File: src/rtl/key_press_emulator.sv
// Key-press stimulus source: press bounce, clean hold, release bounce, settled release.
// Optional KEY_EMU_LFSR_EN selects pseudo-random bounce segment lengths from a 16-bit LFSR.
module key_press_emulator #(
    parameter int unsigned BOUNCE_WIN   = 25000,
    parameter int unsigned GLITCH_BITS  = 8,
    parameter int unsigned HOLD_W       = 24,
    parameter logic        ACTIVE_LEVEL = 1'b1
) (
    input  logic              Sys_CLK,
    input  logic              Rst_n,
    input  logic              start,
    input  logic [HOLD_W-1:0] hold_cycles,
    output logic              busy,
    output logic              done,
    output logic              Key_out
);

    localparam int unsigned       WIN_W    = $clog2(BOUNCE_WIN);
    localparam int unsigned       SEG_W    = GLITCH_BITS + 1;
    localparam logic [WIN_W-1:0]  WIN_LAST = WIN_W'(BOUNCE_WIN - 1);
    localparam logic [WIN_W-1:0]  WIN_ONE  = WIN_W'(1);
    localparam logic [SEG_W-1:0]  SEG_ONE  = SEG_W'(1);
    localparam logic [HOLD_W-1:0] HOLD_ONE = HOLD_W'(1);
    localparam logic              KEY_ON   = ACTIVE_LEVEL;
    localparam logic              KEY_OFF  = ~ACTIVE_LEVEL;

    typedef enum logic [2:0] {
        IDLE,
        PRESS_BOUNCE,
        HOLD,
        RELEASE_BOUNCE,
        DONE
    } state_e;

    state_e              state_q, state_d;
    logic [WIN_W-1:0]    win_q, win_d;
    logic [SEG_W-1:0]    seg_q, seg_d;
    logic [HOLD_W-1:0]   hold_q, hold_d;
    logic                busy_q, busy_d;
    logic                done_q, done_d;
    logic                key_q, key_d;
    logic [SEG_W-1:0]    seg_len;

`ifdef KEY_EMU_LFSR_EN
    logic [15:0] lfsr_q, lfsr_d;
    logic        seg_load;

    assign seg_len = {1'b0, lfsr_q[GLITCH_BITS-1:0]} + SEG_ONE;

    // A segment load happens on every bounce-window entry and on every in-window expiry.
    always_comb begin
        seg_load = ((state_d == PRESS_BOUNCE) || (state_d == RELEASE_BOUNCE)) &&
                   ((state_d != state_q) || (seg_q == SEG_ONE));
        lfsr_d = lfsr_q;
        if (seg_load) begin
            lfsr_d = {lfsr_q[14:0], lfsr_q[15] ^ lfsr_q[13] ^ lfsr_q[12] ^ lfsr_q[10]};
        end
    end

    always_ff @(posedge Sys_CLK or negedge Rst_n) begin
        if (!Rst_n) begin
            lfsr_q <= 16'hACE1;
        end else begin
            lfsr_q <= lfsr_d;
        end
    end
`else
    localparam logic [SEG_W-1:0] SEG_FIXED = SEG_W'(1 << (GLITCH_BITS - 1));

    assign seg_len = SEG_FIXED;
`endif

    always_ff @(posedge Sys_CLK or negedge Rst_n) begin
        if (!Rst_n) begin
            state_q <= IDLE;
            win_q   <= '0;
            seg_q   <= '0;
            hold_q  <= '0;
            busy_q  <= 1'b0;
            done_q  <= 1'b0;
            key_q   <= KEY_OFF;
        end else begin
            state_q <= state_d;
            win_q   <= win_d;
            seg_q   <= seg_d;
            hold_q  <= hold_d;
            busy_q  <= busy_d;
            done_q  <= done_d;
            key_q   <= key_d;
        end
    end

    always_comb begin
        state_d = state_q;
        win_d   = win_q;
        seg_d   = seg_q;
        hold_d  = hold_q;
        case (state_q)
            IDLE, DONE: begin
                if (start) begin
                    state_d = PRESS_BOUNCE;
                    hold_d  = hold_cycles;
                    win_d   = '0;
                    seg_d   = seg_len;
                end else begin
                    state_d = IDLE;
                end
            end
            PRESS_BOUNCE, RELEASE_BOUNCE: begin
                if (win_q != WIN_LAST) begin
                    win_d = win_q + WIN_ONE;
                    seg_d = (seg_q == SEG_ONE) ? seg_len : (seg_q - SEG_ONE);
                end else if (state_q == RELEASE_BOUNCE) begin
                    state_d = DONE;
                end else if (hold_q == '0) begin
                    state_d = RELEASE_BOUNCE;
                    win_d   = '0;
                    seg_d   = seg_len;
                end else begin
                    state_d = HOLD;
                end
            end
            HOLD: begin
                hold_d = hold_q - HOLD_ONE;
                if (hold_q == HOLD_ONE) begin
                    state_d = RELEASE_BOUNCE;
                    win_d   = '0;
                    seg_d   = seg_len;
                end
            end
            default: state_d = IDLE;
        endcase
    end

    // Outputs are computed for the upcoming cycle so every port comes straight from a flop.
    always_comb begin
        busy_d = (state_d == PRESS_BOUNCE) || (state_d == HOLD) || (state_d == RELEASE_BOUNCE);
        done_d = (state_d == DONE);
        key_d  = KEY_OFF;
        case (state_d)
            PRESS_BOUNCE: begin
                if ((state_q != PRESS_BOUNCE) || (win_d == WIN_LAST)) begin
                    key_d = KEY_ON;
                end else if (seg_q == SEG_ONE) begin
                    key_d = ~key_q;
                end else begin
                    key_d = key_q;
                end
            end
            HOLD: key_d = KEY_ON;
            RELEASE_BOUNCE: begin
                if ((state_q != RELEASE_BOUNCE) || (win_d == WIN_LAST)) begin
                    key_d = KEY_OFF;
                end else if (seg_q == SEG_ONE) begin
                    key_d = ~key_q;
                end else begin
                    key_d = key_q;
                end
            end
            default: key_d = KEY_OFF;
        endcase
    end

    assign busy    = busy_q;
    assign done    = done_q;
    assign Key_out = key_q;

endmodule
File: config.mk
export PLATFORM = ihp-sg13g2
export DESIGN_NAME = key_press_emulator
export DESIGN_NICKNAME = d
export VERILOG_FILES = /design/src/rtl/key_press_emulator.sv
export SDC_FILE = /design/constraint.sdc
export NUM_CORES = 1
export LEC_CHECK = 0
export ABC_AREA = 1
export BUFFER_PORTS_ARGS = -buffer_cell sg13g2_buf_2
export CAP_MARGIN = 20
export CORE_ASPECT_RATIO = 0.75
export CORE_UTILIZATION = 50
export DETAILED_ROUTE_END_ITERATION = 10
export GPL_TIMING_DRIVEN = 1
export HOLD_SLACK_MARGIN = 0.1
export PLACE_DENSITY = 0.7
export SETUP_SLACK_MARGIN = 0.4
export SLEW_MARGIN = 30
export SYNTH_ARGS = -nofsm -noshare
export SYNTH_HDL_FRONTEND = slang
export SYNTH_SLANG_ARGS = --single-unit
File: constraint.sdc
create_clock -name Sys_CLK -period 3.23 [get_ports Sys_CLK]
set_input_delay 0.1615 -clock Sys_CLK [delete_from_list [all_inputs] [get_ports Sys_CLK]]
set_output_delay 0.1615 -clock Sys_CLK [all_outputs]
set_load 0.02 [all_outputs]
Yosys cells after proc, flatten, opt, wreduce, memory -nomap -nowiden. Index checks and enable logic that the tools add are counted.

Output and inout port bits: 3. Logic and storage cells: 66. Bits in registers: 54. Bits of input ports: 27.

Eq/ne operators: 18. Bitwise logic cells: 1. Add/subtract/negate cells: 3. Mux-type cells: 25. Reduce and logical (&&, ||, !) cells: 12.

Operator list (count): two-way mux 15 bit (5); two-way mux 9 bit (6); one-hot mux 24 bit (2 select lines) (1); one-hot mux 15 bit (3 select lines) (1); one-hot mux 9 bit (3 select lines) (1); == test 24 x 1 -> 1 bit (second input constant) (1); zero test 24 bit (1); two-way mux 24 bit (1); subtractor 24 x 1 -> 24 bit (second input constant) (1); adder 15 x 1 -> 15 bit (second input constant) (1); == test 15 bit (second input constant) (1); != test 15 bit (second input constant) (1); == test 3 x 2 -> 1 bit (second input constant) (4); == test 9 x 1 -> 1 bit (second input constant) (1); two-way mux 3 bit (3); one-hot mux 3 bit (3 select lines) (1); subtractor 9 x 1 -> 9 bit (second input constant) (1); == test 3 x 1 -> 1 bit (second input constant) (2); == test 3 bit (second input constant) (2); != test 3 bit (second input constant) (2); two-way mux 1 bit (5); AND reduction 5 bit (1); logical OR 1 bit (4); != test 2 bit (second input constant) (2); 9 further kinds (10).

Depth between registers and ports, before layout. Gate-level depths: netlist of the first run.

Word-level depth: 9. Mapped depth: 20. Gate-level depth less buffers: 20.

Least setup slack after synthesis of the first run. OpenSTA, ideal clock, no wires.

Kind: reg2reg. From: register win_q[0]. To: register key_q, in the netlist Key_out. Cell stages (with the launch flop): 17. Buffers on the path: 0. Setup time: 118 ps. Slack: 1657 ps. Arrival: 1455 ps. Cell sequence: dfrbpq_1 > nand3_1 > nor3_2 > nand3_1 > nor2_2 > nand3_1 > nand2_1 > nand2_1 > nand2_1 > nand4_1 > nor3_1 > nand3_1 > nand2_1 > nand2_1 > nand2_1 > nand2_1 > nand2_1.

Cells in the longest elaborated chain, start to end: 8. Elaborated cells between the ends (all ways): 19.

RTL lines: start: declaration (line 36) `logic [WIN_W-1:0] win_q, win_d;`; start signal: assignment (line 84) `win_q <= win_d;`; branches (longest 7 deep; another with adder 15 x 1 -> 15 bit); one-hot mux 1 bit (3 select lines) (*) (line 140) `case (state_d)`; via key_d (line 41) `logic key_q, key_d;`; end signal: assignment (line 89) `key_q <= key_d;`; end: declaration (line 41).

Mark *: on every way through the listed nets, which the timed path passes. A chain may end at the register's enable or synchronous reset.

Worst setup path in the final report of the first run.
From: register hold_q[2]. To: register key_q, in the netlist Key_out.

Cells in the longest elaborated chain, start to end: 9. Elaborated cells between the ends (all ways): 21.

RTL lines: start: declaration (line 38) `logic [HOLD_W-1:0] hold_q, hold_d;`; start signal: assignment (line 86) `hold_q <= hold_d;`; zero test 24 bit (line 115) `end else if (hold_q == '0) begin`; two-way mux 15 bit (line 115); two-way mux 15 bit (line 113) `end else if (state_q == RELEASE_BOUNCE) begin`; two-way mux 15 bit (line 110) `if (win_q != WIN_LAST) begin`; one-hot mux 15 bit (3 select lines) (line 98) `case (state_q)`; == test 15 bit (line 142, 152); logical OR 1 bit (on tied branches) (line 152, 142); two-way mux 1 bit (on tied branches) (line 152, 142); one-hot mux 1 bit (3 select lines) (*) (line 140); via key_d (line 41).

The timed path passes the listed nets; every way through them passes the cells marked *.

==> impl_metrics.csv, run 1 <==
group,metric,value,unit
drt,vias_per_cell,5.90,
sta,period_needed,1.98,ns
yosys,avgSynthCellArea,13.1,µm²
run_status,status,"complete, no violations",
drt,routed_wl,10.3,mm
placed_design,routabilityCongestion,0.457,
yosys,syn-instance-count,429,
drt,drc_errors,0,
clocking,cts_hold_buf,4,
yosys,synth.net_count,456,
floorplanning,initial_core_util,0.531,
global_route,antenna_found_initial,0,
cells_and_area,stdcell_area,0.00623,mm²
floorplanning,tap_cells,0,
critical_path,crit_path_frequent_cell,"nand2_1",
floorplanning,num_rows,23,
global_route,gr-usage-all-layers,0.0717,
cells_and_area,nets,517,
clocking,clk_latency,0.24,ns
critical_path,slowest_delay,0.21,ns
placed_design,postPlaceCellArea,0.00602,mm²
drt,drtIter0Drc,125,
clocking,clockBufferDepth,2,
critical_path,worst-setup-path-type,"reg2reg",
yosys,yosys_warnings,1,
cells_and_area,drive_above_1_share,0.110,
sta,worstMarginPinSlew,0.253,ns
global_route,grt_pass1_vias,2946,
yosys,synth_compound_area_frac,0.157,
sta,tns,0,ns
yosys,ys_ff_latch,53,
yosys,yosysSeqAreaShare,0.461,
critical_path,end_kind,"register",
clocking,cts_max_level,3,
drt,drtPass1Iterations,4,
pwr,leakage,297,nW
cells_and_area,n_antenna_cell,0,
critical_path,cp_slowest_cell,"dfrbpq_1",
clocking,postCtsSetupRepairBufs,0,
sta,max_freq,505,MHz
critical_path,critPathLaunchType,"register",
placed_design,dp_hpwl,7.97,mm
yosys,synth_comb_area_leader,"simple AND/OR/NAND/NOR gates",
yosys,synth.area.mux_share,0,
sta,drv_slew,0,
clocking,cts_root_buf,"buf_4",
floorplanning,coreArea,0.0106,mm²
drt,via_count,2899,
sta,hold_violations,0,
sta,drv_fanout,0,
clocking,tritoncts_num_sinks,53,
drt,wire_per_inst,20.9,µm
floorplanning,die_height,127,µm
placed_design,io_buffers,29,
run,drv_cap,0,
cells_and_area,syn2layout_area_growth,10.6,%
sta,grt_setup_unrepaired,"false",
yosys,synthSimpleGateAreaFrac,0.302,
floorplanning,die_w,158,µm
yosys,netlist_area,0.00563,mm²
clocking,cts_tree,"done",
cells_and_area,final_cell_mix,"79 x nand2_1, 65 x inv_1, 62 x nor2_1",
pwr,peakVddDrop,2.25,mV
hold_path,hold_class,"in2reg",
cells_and_area,layout_commonest_cell,"nand2_1",
yosys,ys_types,25,
critical_path,critPathBufInv,3,
global_route,grt_max_degree,9,
clocking,cts_made_buffers,9,
sta,relSlewSlack,0.899,
critical_path,critPathMaxFanout,7,
sta,finClkSkew,0.00626,ns
critical_path,crit_arrival,2.11,ns
pwr,p_total,0.00111,W
critical_path,cp_top_family,"simple AND/OR/NAND/NOR gates",
yosys,synthXorXnorAreaFrac,0.00773,
critical_path,crit_chain,"nor2_1 -> nand2_1 -> nor2_2 -> inv_1 -> nor2_2 -> nand3_1 -> nor2b_2 -> nand2_1 -> nand2_2 -> buf_1 -> inv_2 -> nor2_1 -> a21oi_1 -> nand2_1 -> a21oi_1 -> nand3_1 -> nand2_1 -> nand2_1 -> nand2_1 -> nand2_1 -> nand2_1",
sta,fin_crit_sh,0.613,
clocking,ctsResizeCount,0,
critical_path,crit_required,3.36,ns
pwr,p_per_area,178,mW/mm²
global_route,grt_pass1_wl,16.8,mm
floorplanning,ios,30,
drt,ant_nets,0,
clocking,path_clk_slew,0.05,ns
floorplanning,die_area,0.0200,mm²
sta,setup_violations,0,
global_route,grt_remaining_overflow,0,
## per-layer routing
layer	wire length, µm	vias to the layer above	part of all wire	global-route usage
Metal1	-	1559	-	-
Metal5	0	-	0	0
Metal4	195	0	0.019	0
Metal3	4860	47	0.47	0.127
Metal2	5210	1293	0.51	0.164
## kinds of logic after synthesis
group | after synthesis
AO/OA/AOI/OAI | 93
XOR/XNOR | 3
buffers and inverters | 71
AND/OR/NAND/NOR | 209
flip-flops | 53
## final cells by class
type                            instances  area [µm²]
Multi-Input combinational cell        305        2630
Timing Repair Buffer                   57         503
Clock inverter                          3        16.3
Sequential cell                        53        2600
Clock buffer                            9         131
Inverter                               64         352
Fill cell                             603        4370
## through the flow
step / utilization / setup slack, ns / instances / hold slack (ns)
finish: 0.588 / 1.25 / 491 / 0.118
global route: 0.588 / 0.996 / 491 / 0.103
CTS: 0.588 / 1.25 / 491 / 0.107
detailed placement: 0.568 / 1.28 / 475 / 0.293
global placement: 0.568 / 1.29 / 475 / 0.283
floorplan: - / 1.66 / 429 / 0.259
## sequential cells by signal, indices dropped and copies added (netlist names)
| signal | flops |
|---|---|
| hold_q | 24 |
| seg_q | 9 |
| state_q | 2 |
| win_q | 15 |
| done | 1 |
| Key_out | 1 |
| busy | 1 |
## final timing paths
| check | from | end | slack [ns] | depth (start not counted) |
|---|---|---|---|---|
| setup / recovery | hold_q[2]$_DFFE_PN0P_ | Key_out$_DFF_PN0_ | 1.25 | 21 |
| hold / removal | hold_cycles[14] | hold_q[14]$_DFFE_PN0P_ | 0.12 | 3 |
| setup reg to reg | hold_q[2]$_DFFE_PN0P_ | Key_out$_DFF_PN0_ | 1.25 | 21 |
| hold reg to reg | hold_q[9]$_DFFE_PN0P_ | hold_q[9]$_DFFE_PN0P_ | 0.31 | 2 |
| max in group asynchronous | Rst_n | hold_q[2]$_DFFE_PN0P_ | 1.96 | 5 |
| min in group asynchronous | Rst_n | seg_q[2]$_DFFE_PN0P_ | 0.46 | 2 |
## worst min-delay path, cell delays in order
cell and delay, ns:
buf_2 0.06, a21oi_1 0.07, nor2_1 0.04
## where the power goes
| part | internal [W] | switching, W |
|---|---|---|
| Combinational | 0.0000136 | 0.0000133 |
| Clock | 0.000106 | 0.000148 |
| Sequential | 0.000830 | 0 |
## cells in the mapped netlist
| cell type | count | area share |
|---|---|---|
| nand2_1 | 79 | 0.10 |
| inv_1 | 62 | 0.060 |
| nor2_1 | 62 | 0.080 |
| dfrbpq_1 | 53 | 0.46 |
| o21ai_1 | 38 | 0.061 |
| a21oi_1 | 37 | 0.060 |
| nand3_1 | 17 | 0.027 |
| a22oi_1 | 13 | 0.025 |
| nor3_1 | 10 | 0.016 |
| nor2b_1 | 9 | 0.014 |
| buf_1 | 7 | 0.0090 |
| nand2_2 | 6 | 0.012 |
| nand4_1 | 6 | 0.012 |
| nor2_2 | 5 | 0.0097 |
| a21o_1 | 4 | 0.0090 |
| nand2b_1 | 4 | 0.0064 |
| nor4_1 | 4 | 0.0077 |
| xnor2_1 | 3 | 0.0077 |
| inv_2 | 2 | 0.0026 |
| nand3b_1 | 2 | 0.0045 |
| nor3_2 | 2 | 0.0058 |
| a221oi_1 | 1 | 0.0026 |
| and2_1 | 1 | 0.0016 |
| nor2b_2 | 1 | 0.0023 |
| or2_1 | 1 | 0.0016 |
Power figures use the tool's default switching activity.
==> run 2, diff against run 1 <==
- ABC_AREA: 1 -> 0
- clock period: 3.23 -> 2.03 ns (I/O delays scaled with it)
==> run 2 against run 1 <==
  * Sequential power grew 66%
  * Sequential cell count unchanged
  * Clock-buffer cell count stayed put
  * Hold slack improved by 0.19 ns
  * Worst setup slack worse by 0.93 ns
  * Wire length rose by 42%
  * Via count increased by 31%
  * Sequential share of layout area is 7.1 points lower
  * Cell count rose by 15%
  * Global-route usage grew 1.6 points
  * Critical endpoint unchanged
  * Largest power group unchanged
==> impl_metrics.csv, run 2 <==
group,metric,value,unit
sta,finClkSkew,0.00941,ns
hold_path,hold_class,"in2reg",
sta,drv_slew,0,
yosys,netlist.area_leader.share,0.406,
cells_and_area,nets,589,
critical_path,critPathMaxFanout,5,
floorplanning,coreArea,0.0123,mm²
drt,metal2_length,6.71,mm
cells_and_area,n_antenna_cell,0,
sta,grt_setup_unrepaired,"true",
yosys,yosysSeqAreaShare,0.406,
critical_path,reg2reg_setup_slack,0.32,ns
yosys,yosys_warnings,1,
global_route,grt_max_degree,9,
pwr,leakage,337,nW
yosys,ys_top_cells_by_count,"53 x dfrbpq_1, 53 x o21ai_1, 45 x nand2_1, 37 x nor2_1, 31 x inv_1",
floorplanning,die_w,166,µm
floorplanning,num_rows,25,
sta,setup_violations,0,
yosys,synthXorXnorAreaFrac,0.0113,
critical_path,critPathLaunchType,"register",
placed_design,io_buffers,29,
floorplanning,ios,30,
floorplanning,initial_core_util,0.521,
drt,wl_metal4,721,µm
cells_and_area,layout_commonest_cell,"buf_1",
yosys,ys_ff_latch,53,
drt,highest_layer,"Metal5",
cells_and_area,fin_cells,563,
drt,wire_per_inst,25.8,µm
cells_and_area,syn2layout_area_growth,17.9,%
drt,ant_nets,0,
cells_and_area,reg_top3,"hold_q: 24 flops, win_q: 15 flops, seg_q: 9 flops",
critical_path,worst-setup-path-type,"reg2reg",
placed_design,routabilityCongestion,0.472,
yosys,netlist_area,0.00640,mm²
floorplanning,tap_cells,0,
global_route,grt_pass1_vias,3725,
cells_and_area,regMostFlops,"hold_q",
drt,dr_wl_metal3,7.10,mm
drt,routed_wl,14.5,mm
sta,hold_violations,0,
yosys,synthSimpleGateAreaFrac,0.313,
yosys,synth_top_cell_by_area,"dfrbpq_1",
yosys,synth_compound_area_frac,0.185,
critical_path,crit_required,2.15,ns
sta,tns,0,ns
clocking,clk_latency,0.24,ns
sta,relSlewSlack,0.900,
critical_path,end_kind,"register",
sta,max_freq,584,MHz
yosys,synth.net_count,479,
drt,vias_per_cell,6.75,
yosys,synthFlopType,"dfrbpq_1",
yosys,synth_comb_area_leader,"simple AND/OR/NAND/NOR gates",
placed_design,pre_cts_ws,0.161,ns
drt,drtIter0Drc,323,
cells_and_area,final_cell_mix,"72 x buf_1, 53 x o21ai_1, 45 x dfrbpq_1",
yosys,ys_types,32,
cells_and_area,largest_reg_flops,24,
drt,drc_errors,0,
floorplanning,die_height,133,µm
drt,via_count,3799,
clocking,cts_root_buf,"buf_4",
global_route,grt_remaining_overflow,0,
global_route,grt_pass1_wl,22.6,mm
cells_and_area,drive_above_1_share,0.139,
clocking,tritoncts_num_sinks,53,
sta,drv_fanout,0,
placed_design,place_inst,484,
pwr,peakVddDrop,2.61,mV
critical_path,crit_arrival,1.83,ns
yosys,avgSynthCellArea,14.2,µm²
pwr,p_per_area,248,mW/mm²
clocking,cts_max_level,3,
yosys,synth.area.mux_share,0,
global_route,gr-usage-all-layers,0.0880,
yosys,synth_area_leaders,"dfrbpq_1 41%, o21ai_1 7.5%, nand2_1 5.1%",
clocking,clockBufferDepth,2,
sta,fin_crit_sh,0.844,
yosys,syn-instance-count,452,
sta,setup_ws,0.317,ns
floorplanning,die_area,0.0220,mm²
sta,worstMarginPinSlew,0.250,ns
sta,period_needed,1.71,ns
drt,drtPass1Iterations,4,
clocking,cts_made_buffers,9,
run_status,status,"complete, no violations",
global_route,antenna_found_initial,0,
clocking,path_clk_slew,0.05,ns
clocking,cts_tree,"done",
run,drv_cap,0,
placed_design,dp_hpwl,10.2,mm
## run 2: changes by cell type in the layout (fill, tap and decap cells not counted), sizes merged, moves of 12 or more
| cell | delta |
|---|---|
| nor4 | +13 |
| a221oi | +12 |
| nor2 | -29 |
| inv | -33 |
| o21ai | +15 |
| nand2 | -40 |
| buf | +56 |
| dlygate4sd3 | +21 |
## run 2: power by group
group / internal, W / total, W / switching [W]
Sequential: 0.00137 / 0.00138 / 0.00000886
Clock: 0.000168 / 0.000397 / 0.000229
Combinational: 0.0000537 / 0.0000929 / 0.0000391
## run 2: cells by family after synthesis
family,Yosys count
buf+inv,66
xor+xnor,5
compound gates,116
simple gates,212
flops,53
## run 2: critical path, stage by stage (launching register included)
cell,delay (ns)
dfrbpq_2,0.22
and3_2,0.19
nand4_1,0.20
nor4_2,0.26
a22oi_1,0.12
a221oi_1,0.21
and4_1,0.21
a21o_2,0.12
o21ai_1,0.05
## run 2: final cells by class
cell class,instances,area [µm²]
Fill cell,645,4740
Multi-Input combinational cell,333,3330
Sequential cell,53,2610
Clock buffer,9,131
Inverter,31,169
Timing Repair Buffer,134,1290
Clock inverter,3,16.3
## run 2: per-stage QoR
step	power, W	utilization	area [µm²]	hold WS [ns]
2_1_floorplan	0.00141	-	6400	0.199
3_3_place_gp	0.00145	0.534	6560	0.279
3_5_place_dp	0.00145	0.534	6560	0.282
4_1_cts	0.00188	0.601	7380	0.216
5_1_grt	0.00192	0.614	7550	0.317
6_report	0.00187	0.614	7550	0.307
## run 2: worst paths after layout
path	startpoint	end	depth (start not counted)
hold / removal	start	win_q[6]$_DFF_PN0_	5
setup reg to reg	win_q[2]$_DFF_PN0_	Key_out$_DFF_PN0_	8
min in group asynchronous	Rst_n	seg_q[2]$_DFFE_PN0P_	2
max in group asynchronous	Rst_n	seg_q[7]$_DFFE_PN0P_	4
setup / recovery	win_q[2]$_DFF_PN0_	Key_out$_DFF_PN0_	8
hold reg to reg	hold_q[15]$_DFFE_PN0P_	hold_q[15]$_DFFE_PN0P_	1
## run 2: timing repair
item	in CTS	in global routing
setup endpoints to repair	15	30
pin swaps	14	14
hold buffers	25	0
setup buffers	26	16
resized for setup	15	11
endpoints found under the hold margin	27	0
## run 2: layer usage
layer	track usage	up-vias
Metal5	0.000475	-
Metal4	0.00297	4
Metal3	0.154	173
Metal2	0.200	1750
Metal1	-	1872
==> run 3, diff against run 2 <==
- ABC_AREA: 0 -> 1
- clock period: 2.03 -> 1.73 ns (I/O delays scaled with it)
==> run 3 against run 2 <==
  * Via count is 13% lower
  * Register-to-register slack worse by 0.29 ns
  * Largest cell class unchanged
  * Sequential share of layout area grew 0.40 points
  * Largest power group unchanged
  * Wire length is 16% lower
  * Die area fell by 9.2%
  * Utilization rose by 9.2 points
  * Non-clock buffer count up 20
==> impl_metrics.csv, run 3 (synthesis results as in run 1) <==
group,metric,value,unit
clocking,cts_max_level,3,
cells_and_area,layout_commonest_cell,"buf_1",
critical_path,crit_required,1.86,ns
global_route,antenna_found_initial,0,
floorplanning,ios,30,
cells_and_area,stdcell_area,0.00748,mm²
cells_and_area,syn2layout_area_growth,32.8,%
sta,hold_violations,0,
placed_design,place_inst,514,
clocking,tritoncts_num_sinks,53,
run_status,status,"complete, no violations",
critical_path,crit_path_frequent_cell,"nand2_1",
floorplanning,initial_core_util,0.531,
clocking,cts_root_buf,"buf_4",
global_route,grt_pass1_wl,19.2,mm
cells_and_area,largest_reg_flops,24,
cells_and_area,fin_cells,588,
drt,drtPass1Iterations,4,
critical_path,critPathMaxFanout,6,
sta,setup_violations,0,
critical_path,critPathLaunchType,"register",
sta,relSlewSlack,0.901,
sta,finClkSkew,0.0113,ns
drt,metal2_length,6.31,mm
critical_path,end_kind,"register",
drt,routed_wl,12.2,mm
sta,grt_setup_unrepaired,"true",
floorplanning,num_rows,23,
clocking,path_clk_slew,0.06,ns
floorplanning,die_height,127,µm
placed_design,postPlaceCellArea,0.00631,mm²
pwr,p_total,0.00209,W
cells_and_area,regMostFlops,"hold_q",
sta,whs,0.121,ns
cells_and_area,n_antenna_cell,0,
critical_path,slowest_delay,0.20,ns
cells_and_area,nFillCells,520,
drt,wire_per_inst,20.7,µm
run,drv_cap,0,
critical_path,crit_arrival,1.83,ns
hold_path,hold_start,"hold_cycles[7]",
global_route,grt_remaining_overflow,0,
placed_design,io_buffers,29,
drt,drtIter0Drc,187,
global_route,grt_pass1_vias,3381,
critical_path,startpoint,"win_q[4]$_DFF_PN0_",
sta,drv_fanout,0,
sta,fin_crit_sh,0.982,
pwr,p_per_area,280,mW/mm²
pwr,peakVddDrop,4.25,mV
drt,drc_errors,0,
cells_and_area,reg_top3,"hold_q: 24 flops, win_q: 15 flops, seg_q: 9 flops",
floorplanning,die_w,158,µm
placed_design,routabilityCongestion,0.487,
clocking,clockBufferDepth,2,
sta,max_freq,588,MHz
global_route,gr-usage-all-layers,0.0819,
drt,ant_nets,0,
sta,worstMarginPinSlew,0.248,ns
drt,dr_wl_metal3,5.51,mm
floorplanning,coreArea,0.0106,mm²
clocking,cts_made_buffers,9,
clocking,cts_tree,"done",
cells_and_area,nets,614,
sta,period_needed,1.70,ns
cells_and_area,drive_above_1_share,0.260,
critical_path,worst-setup-path-type,"reg2reg",
drt,wl_metal4,354,µm
critical_path,r2r-start,"win_q[4]$_DFF_PN0_",
clocking,clk_latency,0.24,ns
critical_path,cp_slowest_cell,"dfrbpq_1",
drt,via_count,3311,
floorplanning,tap_cells,0,
placed_design,dp_hpwl,8.62,mm
global_route,grt_max_degree,9,
drt,vias_per_cell,5.63,
cells_and_area,final_cell_mix,"83 x buf_1, 63 x nand2_1, 55 x inv_1",
pwr,leakage,240,nW
sta,drv_slew,0,
hold_path,hold_class,"in2reg",
critical_path,crit_chain,"inv_1 -> nand2_1 -> nor4_2 -> nand4_1 -> nor2_1 -> nand2_2 -> buf_2 -> o21ai_1 -> nand2_1 -> a21oi_1 -> nand3_1 -> buf_1 -> buf_1 -> nand3b_1 -> nand2_1",
floorplanning,die_area,0.0200,mm²
[run 3: report_power, final]
group | switching [W] | internal [W]
Sequential | 0 | 0.00155
Combinational | 0.0000275 | 0.0000442
Clock | 0.000273 | 0.000198
Total | 0.000301 | 0.00179
[run 3: what timing repair did]
action                                  in CTS  in global routing
endpoints found under the setup margin      20                 42
endpoints found under the hold margin       19                  0
hold buffers                                19                  0
setup buffers                               22                 21
gates resized for setup                     46                 55
pin swaps                                   18                 31
cloned                                       0                  0
[run 3: stage by stage]
step	utilization	setup TNS (ns)	worst slack, ns
5_1_grt	0.706	-0.125	-0.115
6_report	0.706	0	0.0304
2_1_floorplan	-	0	0.157
3_3_place_gp	0.596	0	0.0122
4_1_cts	0.670	0	0.0729
3_5_place_dp	0.596	-0.00223	-0.00223
[run 3: cell type report]
class | instances | area [µm²] | area share
multi-input cells | 305 | 2880 | 0.385
clock buffers | 9 | 131 | 0.0175
inverters | 64 | 385 | 0.0514
repair buffers | 154 | 1450 | 0.194
flip-flops and latches | 53 | 2620 | 0.350
clock inverters | 3 | 16.3 | 0.00218
[run 3: critical path: cells and delay by family, from the launching register on]
kind	cells	cell delay (ns)
AO/OA/AOI/OAI	2	0.17
buffers and inverters	4	0.33
flip-flops	1	0.20
AND/OR/NAND/NOR	9	0.91
[run 3: final timing paths]
| kind | endpoint | cells past startpoint | slack [ns] |
|---|---|---|---|
| max in group asynchronous | hold_q[8]$_DFFE_PN0P_ | 3 | 1.17 |
| min in group asynchronous | win_q[6]$_DFF_PN0_ | 2 | 0.23 |
| worst min register to register | seg_q[8]$_DFFE_PN0P_ | 2 | 0.29 |
| worst max-delay path | Key_out$_DFF_PN0_ | 15 | 0.03 |
| worst max register to register | Key_out$_DFF_PN0_ | 15 | 0.03 |
| worst min-delay path | hold_q[7]$_DFFE_PN0P_ | 4 | 0.12 |
[run 3: routing by layer]
layer   GRT usage  up-vias  share of wire
Metal5          0        -         0.0012
Metal4    0.00227        2          0.029
Metal3      0.143       68           0.45
Metal2      0.186     1490           0.52
Metal1          -     1751              -
